## config.mk

```make
export PLATFORM = ihp-sg13g2
export DESIGN_NAME = regfile_writeback_queue
export DESIGN_NICKNAME = d
export VERILOG_FILES = /design/src/rtl/regfile_writeback_queue.sv
export SDC_FILE = /design/constraint.sdc
export NUM_CORES = 1
export LEC_CHECK = 0
export ABC_AREA = 1
export BUFFER_PORTS_ARGS = -buffer_cell sg13g2_buf_4
export CAP_MARGIN = 20
export CORE_MARGIN = 24
export CORE_UTILIZATION = 40
export CTS_BUF_LIST = sg13g2_buf_4 sg13g2_buf_8 sg13g2_buf_16
export CTS_CLUSTER_DIAMETER = 30
export CTS_CLUSTER_SIZE = 6
export DETAILED_ROUTE_END_ITERATION = 7
export HOLD_SLACK_MARGIN = 0.05
export PLACE_DENSITY_LB_ADDON = 0.15
export RECOVER_POWER = 25
export REMOVE_ABC_BUFFERS = 1
export SLEW_MARGIN = 5
export SYNTH_ARGS = -nofsm -noshare
export SYNTH_HDL_FRONTEND = slang
export SYNTH_SLANG_ARGS = --single-unit
```

## constraint.sdc

```tcl
create_clock -name clk -period 2.49 [get_ports clk]
set_input_delay 0.249 -clock clk [delete_from_list [all_inputs] [get_ports clk]]
set_output_delay 0.249 -clock clk [all_outputs]
set_load 0.005 [all_outputs]
```

## src/rtl/regfile_writeback_queue.sv

```systemverilog
// In-order write-back FIFO in front of the 32 x 64 register file; retires one entry per cycle as a one-hot write enable.
// Optional forwarding search of queued entries is enabled by defining REGFILE_WBQ_FWD_EN.
module regfile_writeback_queue #(
    parameter int DEPTH  = 4,
    parameter int DATA_W = 64,
    parameter int ADDR_W = 5,
    parameter int NREGS  = 32
) (
    input  logic                           clk,
    input  logic                           reset,
    input  logic                           wb_valid,
    output logic                           wb_ready,
    input  logic [ADDR_W-1:0]              wb_addr,
    input  logic [DATA_W-1:0]              wb_data,
    input  logic                           drain_hold,
    output logic [NREGS-1:0]               write_en,
    output logic [DATA_W-1:0]              DataIn,
    output logic [$clog2(DEPTH+1)-1:0]     count
`ifdef REGFILE_WBQ_FWD_EN
    ,
    input  logic [ADDR_W-1:0]              fwd_addr,
    output logic                           fwd_hit,
    output logic [DATA_W-1:0]              fwd_data
`endif
);

    localparam int PTR_W = $clog2(DEPTH);
    localparam int CNT_W = $clog2(DEPTH + 1);
    localparam logic [CNT_W-1:0]  DEPTH_C = CNT_W'(DEPTH);
    localparam logic [ADDR_W-1:0] XZR     = ADDR_W'(NREGS - 1);

    logic [ADDR_W-1:0] addr_mem [DEPTH];
    logic [DATA_W-1:0] data_mem [DEPTH];

    logic [PTR_W-1:0] rd_ptr_reg, rd_ptr_next;
    logic [PTR_W-1:0] wr_ptr_reg, wr_ptr_next;
    logic [CNT_W-1:0] count_reg, count_next;

    logic             push;
    logic             pop;
    logic [ADDR_W-1:0] head_addr;

    // Readiness depends only on registered occupancy, never on wb_valid.
    assign wb_ready  = reset && (count_reg < DEPTH_C);
    // XZR requests complete the handshake but never occupy an entry.
    assign push      = wb_valid && wb_ready && (wb_addr != XZR);
    assign pop       = reset && (count_reg != '0) && !drain_hold;
    assign head_addr = addr_mem[rd_ptr_reg];

    always_comb begin
        rd_ptr_next = rd_ptr_reg;
        wr_ptr_next = wr_ptr_reg;
        count_next  = count_reg;
        if (push) begin
            wr_ptr_next = wr_ptr_reg + 1'b1;
        end
        if (pop) begin
            rd_ptr_next = rd_ptr_reg + 1'b1;
        end
        case ({push, pop})
            2'b10:   count_next = count_reg + 1'b1;
            2'b01:   count_next = count_reg - 1'b1;
            default: count_next = count_reg;
        endcase
    end

    always_ff @(posedge clk) begin
        if (!reset) begin
            rd_ptr_reg <= '0;
            wr_ptr_reg <= '0;
            count_reg  <= '0;
        end else begin
            rd_ptr_reg <= rd_ptr_next;
            wr_ptr_reg <= wr_ptr_next;
            count_reg  <= count_next;
        end
    end

    always_ff @(posedge clk) begin
        if (push) begin
            addr_mem[wr_ptr_reg] <= wb_addr;
            data_mem[wr_ptr_reg] <= wb_data;
        end
    end

    // Decoder gated by pop guarantees at most one enable bit.
    for (genvar gi = 0; gi < NREGS; gi++) begin : g_we_decode
        assign write_en[gi] = pop && (head_addr == ADDR_W'(gi));
    end

    assign DataIn = pop ? data_mem[rd_ptr_reg] : '0;
    assign count  = reset ? count_reg : '0;

`ifdef REGFILE_WBQ_FWD_EN
    logic [DEPTH-1:0] fwd_match;

    // fwd_match is indexed by age: bit 0 is the head, higher bits are newer.
    for (genvar gi = 0; gi < DEPTH; gi++) begin : g_fwd_match
        assign fwd_match[gi] = (CNT_W'(gi) < count_reg) &&
                               (addr_mem[rd_ptr_reg + PTR_W'(gi)] == fwd_addr);
    end

    always_comb begin
        fwd_hit  = 1'b0;
        fwd_data = '0;
        if (reset && (fwd_addr != XZR)) begin
            for (int i = 0; i < DEPTH; i++) begin
                if (fwd_match[i]) begin
                    fwd_hit  = 1'b1;
                    fwd_data = data_mem[rd_ptr_reg + PTR_W'(i)];
                end
            end
        end
    end
`endif

endmodule

```

==> results of run 1 <==
[worst max path at each step]
| stage | startpoint | to | slack, ps | depth (start not counted) |
|---|---|---|---|---|
| final | reset | DataIn[6] | 320 | 10 |
| after global routing | flip-flop | write_en[24] | 130 | 10 |
| after CTS | flip-flop | write_en[28] | 340 | 10 |
| after detailed placement | reset | data_mem[3][38] | 660 | 10 |
| after global placement | reset | data_mem[0][6] | 700 | 9 |
| after floorplan | flip-flop | write_en[16] | -1230 | 4 |
[metrics by stage]
stage / cells / setup slack (ps)
after detailed placement: 2081 / 655
after global placement: 2080 / 700
after global routing: 2317 / 126
after floorplan: 1733 / -1230
after CTS: 2317 / 340
final: 2317 / 322
[cells in the final DEF, fill, tap and decap left out]
cell	count
a21o_1	1
a21oi_1	145
a21oi_2	4
and2_1	1
buf_1	164
buf_16	112
buf_2	8
buf_4	173
buf_8	8
dfrbpq_1	285
dlygate4sd2_1	3
dlygate4sd3_1	65
inv_1	178
inv_2	29
mux2_1	64
nand2_1	308
nand2_2	3
nand2b_1	2
nand3_1	9
nor2_1	111
nor2_2	3
nor2b_1	3
nor3_1	7
nor3_2	1
o21ai_1	345
tiehi	285
[critical path: stages]
cell and delay (ps):
dlygate4sd3_1 350, buf_1 130, nand2_1 110, nand3_1 70, nand2_1 200, buf_1 240, buf_1 190, buf_1 170
nor2_1 110, buf_4 110
[routing by layer]
metal / track usage, % / wire length [um] / up-vias / share of wire [%]
Metal1: - / - / 6508 / -
Metal2: 17.9 / 27700 / 5183 / 54
Metal3: 12.3 / 23100 / 87 / 45
Metal4: 0.0332 / 715 / 0 / 1.4
Metal5: 0 / 0 / - / 0
[cell families after synthesis]
family | after synthesis | share of synthesized area [%]
flops | 285 | 54.6
buf+inv | 270 | 10.1
simple gates | 448 | 13.1
other cells | 1 | 0.0284
compound gates | 495 | 17.7
mux | 64 | 4.54
[power by group]
group / switching, mW / internal, mW
clock: 2.26 / 6.81
combinational: 0.985 / 0.850
sequential: 0.328 / 7.52
total: 3.57 / 15.2
[repair_timing]
action                    4_1_cts  5_1_grt
hold endpoints to repair      121        0
hold buffers                   65        0
setup buffers                   0        0
[final cells by class]
class	instances	area (um2)	area share [%]
inverter	156	853	2.35
tie	285	2070	5.69
clock buffer	120	5270	14.5
clock inverter	51	327	0.898
timing repair buffer	413	4880	13.4
multi-input combinational	1007	9000	24.8
sequential	285	14000	38.4
==> impl_metrics.env, run 1 <==
export IMPL_drc_errors=0
export IMPL_track_usage_pct=7.42
export IMPL_drv_slew=0
export IMPL_largest_register_ffs=256
export IMPL_cts_resized=0
export IMPL_yosysWarnings=1
export IMPL_rsz0062_at_grt="no"
export IMPL_status="complete, but fails checks"
export IMPL_path_clk_slew_ps=20
export IMPL_period_needed_ps=2170
export IMPL_critPathRequiredTime_ps=2240
export IMPL_syn_area_mm2=0.0256
export IMPL_synthCells=1563
export IMPL_max_slew_margin_rel_pct=82.0
export IMPL_final_util_pct=57.7
export IMPL_hold_start="wb_addr[2]"
export IMPL_fin_nets=2331
export IMPL_drv_cap=0
export IMPL_cp_data_arrival_time_ps=1920
export IMPL_hold_ws_ps=107
export IMPL_worstRegToRegCells=10
export IMPL_std_cell_rows=66
export IMPL_grt_overflow_total=0
export IMPL_tap_cell_count=0
export IMPL_failed_checks="max-fanout violations"
export IMPL_numCtsBuffers=110
export IMPL_cellLeakagePower_nw=1970
export IMPL_yosys_area_top_type_share_pct=54.6
export IMPL_dpl_hpwl_um=39200
export IMPL_layout_drive_gt1_share_pct=14.7
export IMPL_start_util_pct=40.6
export IMPL_io_pins=173
export IMPL_setup_viol=0
export IMPL_cts_htree_levels=4
export IMPL_ys_ff_latch=285
export IMPL_r2r_slack_ps=640
export IMPL_die_h_um=301
export IMPL_die_w_um=301
export IMPL_ys_types=25
export IMPL_clock_latency_ps=400
export IMPL_root_buffer="buf_8"
export IMPL_synthTopCellsByCount="o21ai_1 (345), nand2_1 (304), dfrbpq_1 (285)"
export IMPL_reg2reg_from="count_reg[2]"
export IMPL_detail_route_antenna_nets=0
export IMPL_grt_pass1_vias=12300
export IMPL_wirelength_um=51600
export IMPL_finalCritPeriodShare_pct=87.1
export IMPL_hold_depth=3
export IMPL_gp_congestion=0.515
export IMPL_vias=11800
export IMPL_hp_class="input pin to flip-flop"
export IMPL_grt_pass1_wl_um=80300
export IMPL_port_buffers=172
export IMPL_fanout_violations=1
export IMPL_final_cell_area_mm2=0.0364
export IMPL_core_area_mm2=0.0630
export IMPL_crit_type="input pin to output pin"
export IMPL_grt_max_degree=17
export IMPL_irDropWorstVdd_mv=14.2
export IMPL_cts_tree="built"
export IMPL_cts_path_max_buffers=3
export IMPL_clock_sinks=285
export IMPL_yosysMostFrequentCell="o21ai_1"
export IMPL_tightestPinTransition_ps=452
export IMPL_via_per_inst=5.08
export IMPL_detail_route_first_pass_iterations=4
export IMPL_hold_path_end="addr_mem[0][2]"
export IMPL_antenna_found_initial=0
export IMPL_drt_iter0_drc=453
export IMPL_finalPower_mw=18.7
export IMPL_skew_ps=8.10
export IMPL_synth_area_leaders="dfrbpq_1 (55%), o21ai_1 (12%), nand2_1 (8.6%)"
export IMPL_ys_seq_area_share_pct=54.6
export IMPL_power_density_mw_per_mm2=516
export IMPL_crit_path_end_kind="output pin"
export IMPL_fmax_mhz=461
export IMPL_die_area_mm2=0.0905
export IMPL_synth_area_leader_cell="dfrbpq_1"
export IMPL_hold_viol=0
export IMPL_fillers=3340
export IMPL_syn_area_per_cell_um2=16.4
export IMPL_area_delta_synth_final_pct=42.2
export IMPL_place_area_mm2=0.0298
export IMPL_start_kind="input pin"
export IMPL_fin_tns_setup_ps=0
export IMPL_crit_fanout=8
export IMPL_regToRegEndpoint="data_mem[3][38]"
export IMPL_wire_per_inst_um=22.2
export IMPL_antenna_cells=0
export IMPL_synth_flop_cell="dfrbpq_1"
No activity file was read; power rests on OpenSTA's default activity.
==> run 2: changes to the inputs <==
--- a/config.mk
+++ b/config.mk
@@ -9,8 +9,8 @@
 export BUFFER_PORTS_ARGS = -buffer_cell sg13g2_buf_4
 export CAP_MARGIN = 20
 export CORE_MARGIN = 24
-export CORE_UTILIZATION = 40
-export CTS_BUF_LIST = sg13g2_buf_4 sg13g2_buf_8 sg13g2_buf_16
+export CORE_UTILIZATION = 60
+export CTS_BUF_LIST = sg13g2_buf_8
 export CTS_CLUSTER_DIAMETER = 30
 export CTS_CLUSTER_SIZE = 6
 export DETAILED_ROUTE_END_ITERATION = 7
==> impl_metrics.env, run 2 (synthesis results as in run 1) <==
export IMPL_irDropWorstVdd_mv=7.57
export IMPL_cts_setup_buffers=0
export IMPL_hold_ws_ps=87.5
export IMPL_grt_max_degree=17
export IMPL_hold_buffers=0
export IMPL_hold_start="wb_data[1]"
export IMPL_cts_htree_levels=4
export IMPL_numCtsBuffers=96
export IMPL_cts_tree="built"
export IMPL_period_needed_ps=2160
export IMPL_clock_latency_ps=330
export IMPL_final_util_pct=78.9
export IMPL_cts_resized=0
export IMPL_port_buffers=172
export IMPL_antenna_cells=0
export IMPL_clock_sinks=285
export IMPL_crit_type="flip-flop to flip-flop"
export IMPL_path_clk_slew_ps=30
export IMPL_reg2reg_from="count_reg[2]"
export IMPL_vias=12000
export IMPL_start_kind="flip-flop"
export IMPL_drt_iter0_drc=657
export IMPL_antenna_found_initial=0
export IMPL_die_area_mm2=0.0647
export IMPL_grt_pass1_vias=12300
export IMPL_fin_nets=2252
export IMPL_tap_cell_count=0
export IMPL_std_cell_rows=53
export IMPL_max_slew_margin_rel_pct=61.3
export IMPL_r2r_slack_ps=330
export IMPL_root_buffer="buf_8"
export IMPL_core_area_mm2=0.0414
export IMPL_detail_route_first_pass_iterations=4
export IMPL_drv_slew=0
export IMPL_regToRegEndpoint="data_mem[3][5]"
export IMPL_final_cell_area_mm2=0.0326
export IMPL_fin_tns_setup_ps=0
export IMPL_status="complete, but fails checks"
export IMPL_grt_pass1_wl_um=80600
export IMPL_power_density_mw_per_mm2=447
export IMPL_cp_data_arrival_time_ps=2340
export IMPL_crit_fanout=8
export IMPL_die_w_um=254
export IMPL_cellLeakagePower_nw=771
export IMPL_drv_cap=0
export IMPL_setup_viol=0
export IMPL_critPathRequiredTime_ps=2670
export IMPL_dpl_hpwl_um=39000
export IMPL_final_cell_mix="o21ai_1 (345), nand2_1 (308), dfrbpq_1 (285), tiehi (285), inv_1 (175)"
export IMPL_start_util_pct=61.8
export IMPL_via_per_inst=5.38
export IMPL_wire_per_inst_um=22.8
export IMPL_crit_start="count_reg[2]"
export IMPL_finalPower_mw=14.6
export IMPL_hp_class="input pin to flip-flop"
export IMPL_hold_viol=0
export IMPL_detail_route_antenna_nets=0
export IMPL_io_pins=173
export IMPL_crit_path_end_kind="flip-flop"
export IMPL_rsz0062_at_grt="no"
export IMPL_wirelength_um=51000
export IMPL_tightestPinTransition_ps=971
export IMPL_fmax_mhz=463
export IMPL_critPathCapture="data_mem[3][5]"
export IMPL_track_usage_pct=10.3
export IMPL_largest_register_ffs=256
export IMPL_layout_drive_gt1_share_pct=14.5
export IMPL_cts_path_max_buffers=3
export IMPL_die_h_um=254
export IMPL_skew_ps=10.4
export IMPL_grt_overflow_total=0
export IMPL_fillers=1764
export IMPL_final_common_cell="o21ai_1"
export IMPL_worstRegToRegCells=10
export IMPL_drc_errors=0
export IMPL_area_delta_synth_final_pct=27.6
export IMPL_failed_checks="max-fanout violations"
export IMPL_gp_congestion=0.574
export IMPL_finalCritPeriodShare_pct=86.7
export IMPL_fanout_violations=1
export IMPL_place_area_mm2=0.0298
## run 2: cell count changes in the layout (fill, tap and decap cells not counted), moves of 3 or more
cell / previous run / this run
buf_1: 164 / 168
buf_16: 112 / 0
buf_2: 8 / 2
buf_8: 8 / 112
dlygate4sd3_1: 65 / 0
inv_1: 178 / 175
inv_2: 29 / 22
inv_4: 0 / 5
## run 2: stage by stage
stage	std cells	setup slack, ps
3_3_place_gp	2081	753
5_1_grt	2237	181
3_5_place_dp	2081	640
4_1_cts	2237	418
6_report	2237	332
2_1_floorplan	1733	-1230
## run 2: worst max-delay path: stages (launching register included)
cell	delay (ps)
dfrbpq_1	190
inv_1	40
nand2_1	70
nor2b_2	60
nand2_1	110
nor3_1	760
buf_8	270
buf_1	150
buf_1	190
nand2_1	100
o21ai_1	70
## run 2: layout make-up
cell class                 count  area [um2]  share of cell area (%)
inverter                     156         853                    2.61
clock inverter                46         314                   0.962
clock buffer                 110        2590                    7.95
timing repair buffer         348        3840                    11.8
tie                          285        2070                    6.34
sequential                   285       14000                    42.8
multi-input combinational   1007        9000                    27.6
## run 2: report_power, final
part / internal (mW) / switching [mW] / total (mW)
clock network: 3.31 / 1.64 / 4.94
logic: 0.795 / 0.995 / 1.79
registers: 7.51 / 0.345 / 7.85
total: 11.6 / 2.98 / 14.6
## run 2: how the worst min path moves through the flow
stage                                 end  slack, ps  cells past startpoint
after floorplan            data_mem[0][0]        270                      2
after CTS                 data_mem[3][57]         60                      3
after global placement    data_mem[0][25]        280                      2
after global routing      data_mem[3][57]         50                      3
final                      data_mem[3][1]         90                      3
after detailed placement   addr_mem[0][1]        280                      2
## run 2: layer usage
metal	global-route usage, %	vias up	wire, um
Metal5	0	-	14
Metal4	0.127	4	1270
Metal3	15.5	252	21400
Metal2	26.9	5427	28300
Metal1	-	6353	-
==> run 3: changes to the inputs <==
--- a/config.mk
+++ b/config.mk
@@ -8,12 +8,14 @@
 export ABC_AREA = 1
 export BUFFER_PORTS_ARGS = -buffer_cell sg13g2_buf_4
 export CAP_MARGIN = 20
+export CORE_ASPECT_RATIO = 0.75
 export CORE_MARGIN = 24
 export CORE_UTILIZATION = 60
 export CTS_BUF_LIST = sg13g2_buf_8
 export CTS_CLUSTER_DIAMETER = 30
 export CTS_CLUSTER_SIZE = 6
 export DETAILED_ROUTE_END_ITERATION = 7
+export GPL_TIMING_DRIVEN = 0
 export HOLD_SLACK_MARGIN = 0.05
 export PLACE_DENSITY_LB_ADDON = 0.15
 export RECOVER_POWER = 25
==> impl_metrics.env, run 3 (synthesis results as in run 1) <==
export IMPL_place_area_mm2=0.0297
export IMPL_path_clk_slew_ps=30
export IMPL_cts_htree_levels=4
export IMPL_numCtsBuffers=88
export IMPL_layout_drive_gt1_share_pct=14.1
export IMPL_hold_depth=3
export IMPL_detail_route_first_pass_iterations=4
export IMPL_grt_pass1_vias=12500
export IMPL_largest_register_ffs=256
export IMPL_via_per_inst=5.50
export IMPL_clock_sinks=285
export IMPL_die_w_um=286
export IMPL_die_area_mm2=0.0649
export IMPL_drv_slew=0
export IMPL_fin_cells=2225
export IMPL_final_cell_area_mm2=0.0325
export IMPL_drc_errors=0
export IMPL_std_cell_rows=46
export IMPL_start_util_pct=61.8
export IMPL_vias=12200
export IMPL_crit_path_end_kind="output pin"
export IMPL_clock_latency_ps=330
export IMPL_wire_per_inst_um=24.6
export IMPL_crit_type="flip-flop to output pin"
export IMPL_dpl_hpwl_um=41000
export IMPL_tap_cell_count=0
export IMPL_fin_nets=2241
export IMPL_area_delta_synth_final_pct=26.9
export IMPL_start_kind="flip-flop"
export IMPL_grt_pass1_wl_um=84800
export IMPL_cts_path_max_buffers=3
export IMPL_fmax_mhz=440
export IMPL_die_h_um=227
export IMPL_period_needed_ps=2270
export IMPL_grt_max_degree=17
export IMPL_gp_congestion=0.503
export IMPL_worstRegToRegCells=12
export IMPL_fanout_violations=1
export IMPL_io_pins=173
export IMPL_core_area_mm2=0.0414
export IMPL_cp_data_arrival_time_ps=2020
export IMPL_antenna_found_initial=0
export IMPL_hp_class="input pin to flip-flop"
export IMPL_max_slew_margin_rel_pct=89.9
export IMPL_skew_ps=11.2
export IMPL_track_usage_pct=11.0
export IMPL_dp_cells=2079
export IMPL_antenna_cells=0
export IMPL_drv_cap=0
export IMPL_grt_overflow_total=0
export IMPL_detail_route_antenna_nets=0
export IMPL_fillers=1749
export IMPL_finalCritPeriodShare_pct=91.2
export IMPL_cts_setup_buffers=0
export IMPL_cellLeakagePower_nw=789
export IMPL_port_buffers=172
export IMPL_crit_fanout=8
export IMPL_final_cell_mix="o21ai_1 (345), nand2_1 (307), tiehi (285), dfrbpq_1 (284), inv_1 (173)"
export IMPL_irDropWorstVdd_mv=11.3
export IMPL_status="complete, but fails checks"
export IMPL_hold_viol=0
export IMPL_root_buffer="buf_8"
export IMPL_failed_checks="max-fanout violations"
export IMPL_tightestPinTransition_ps=253
export IMPL_wirelength_um=54700
export IMPL_cts_tree="built"
export IMPL_critPathRequiredTime_ps=2240
export IMPL_power_density_mw_per_mm2=447
export IMPL_drt_iter0_drc=543
export IMPL_final_common_cell="o21ai_1"
export IMPL_rsz0062_at_grt="no"
export IMPL_setup_viol=0
run 3: cell count changes in the layout (fill, tap and decap cells not counted), moves of 2 or more:
cell,previous run,this run
inv_2,22,18
buf_8,112,108
buf_1,168,170
inv_1,175,173
buf_4,173,170
run 3: metrics by stage:
step	power [mW]	setup TNS (ps)	utilization [%]	hold WS (ps)	worst slack, ps
floorplan	9.07	-274870	-	268	-1230
global placement	9.67	-829920	68.6	277	-3380
detailed placement	9.62	0	71.7	281	92.9
CTS	14.5	0	78.4	56.5	36.7
global route	15.0	0	78.4	51.6	28.5
finish	14.5	0	78.4	80.5	220
run 3: final timing paths:
kind | startpoint | slack [ps] | to
setup / recovery | flip-flop | 220 | write_en[29]
hold / removal | wb_data[31] | 80 | data_mem[3][31]
setup reg to reg | count_reg[2] | 550 | data_mem[3][21]
hold reg to reg | data_mem[2][48] | 290 | data_mem[2][48]
run 3: power breakdown:
part           internal, mW  switching [mW]
Clock                  3.24            1.64
Combinational         0.789           0.996
Sequential             7.51           0.331
Total                  11.5            2.97
run 3: repair_timing:
| item | in CTS | in global routing |
|---|---|---|
| setup endpoints to repair | 32 | 29 |
| gates resized for setup | 3 | 1 |
| endpoints found under the hold margin | 0 | 1 |
| hold buffers | 0 | 1 |
run 3: layer usage:
metal / routed length [um] / GRT usage [%] / share of wire (%) / up-vias
Metal1: - / - / - / 6334
Metal2: 30200 / 28.2 / 55 / 5632
Metal3: 22900 / 16.6 / 42 / 270
Metal4: 1580 / 0.310 / 2.9 / 5
Metal5: 36 / 0 / 0.066 / -
run 3: cell type report:
type	count	area [um2]	share of cell area, %
multi-input combinational	1007	9000	27.7
clock buffer	108	2550	7.85
inverter	156	853	2.63
sequential	285	14000	43.0
clock inverter	39	263	0.810
tie	285	2070	6.37
timing repair buffer	345	3770	11.6
run 3: worst max-delay path, stage by stage (launching register included):
cell      delay (ps)
dfrbpq_1         170
buf_1            170
buf_1            160
buf_1            190
buf_1            220
a21oi_1          110
o21ai_1           90
nand2_1          160
nor2_2           140
nand2_1          100
nor2_1            70
buf_4            110
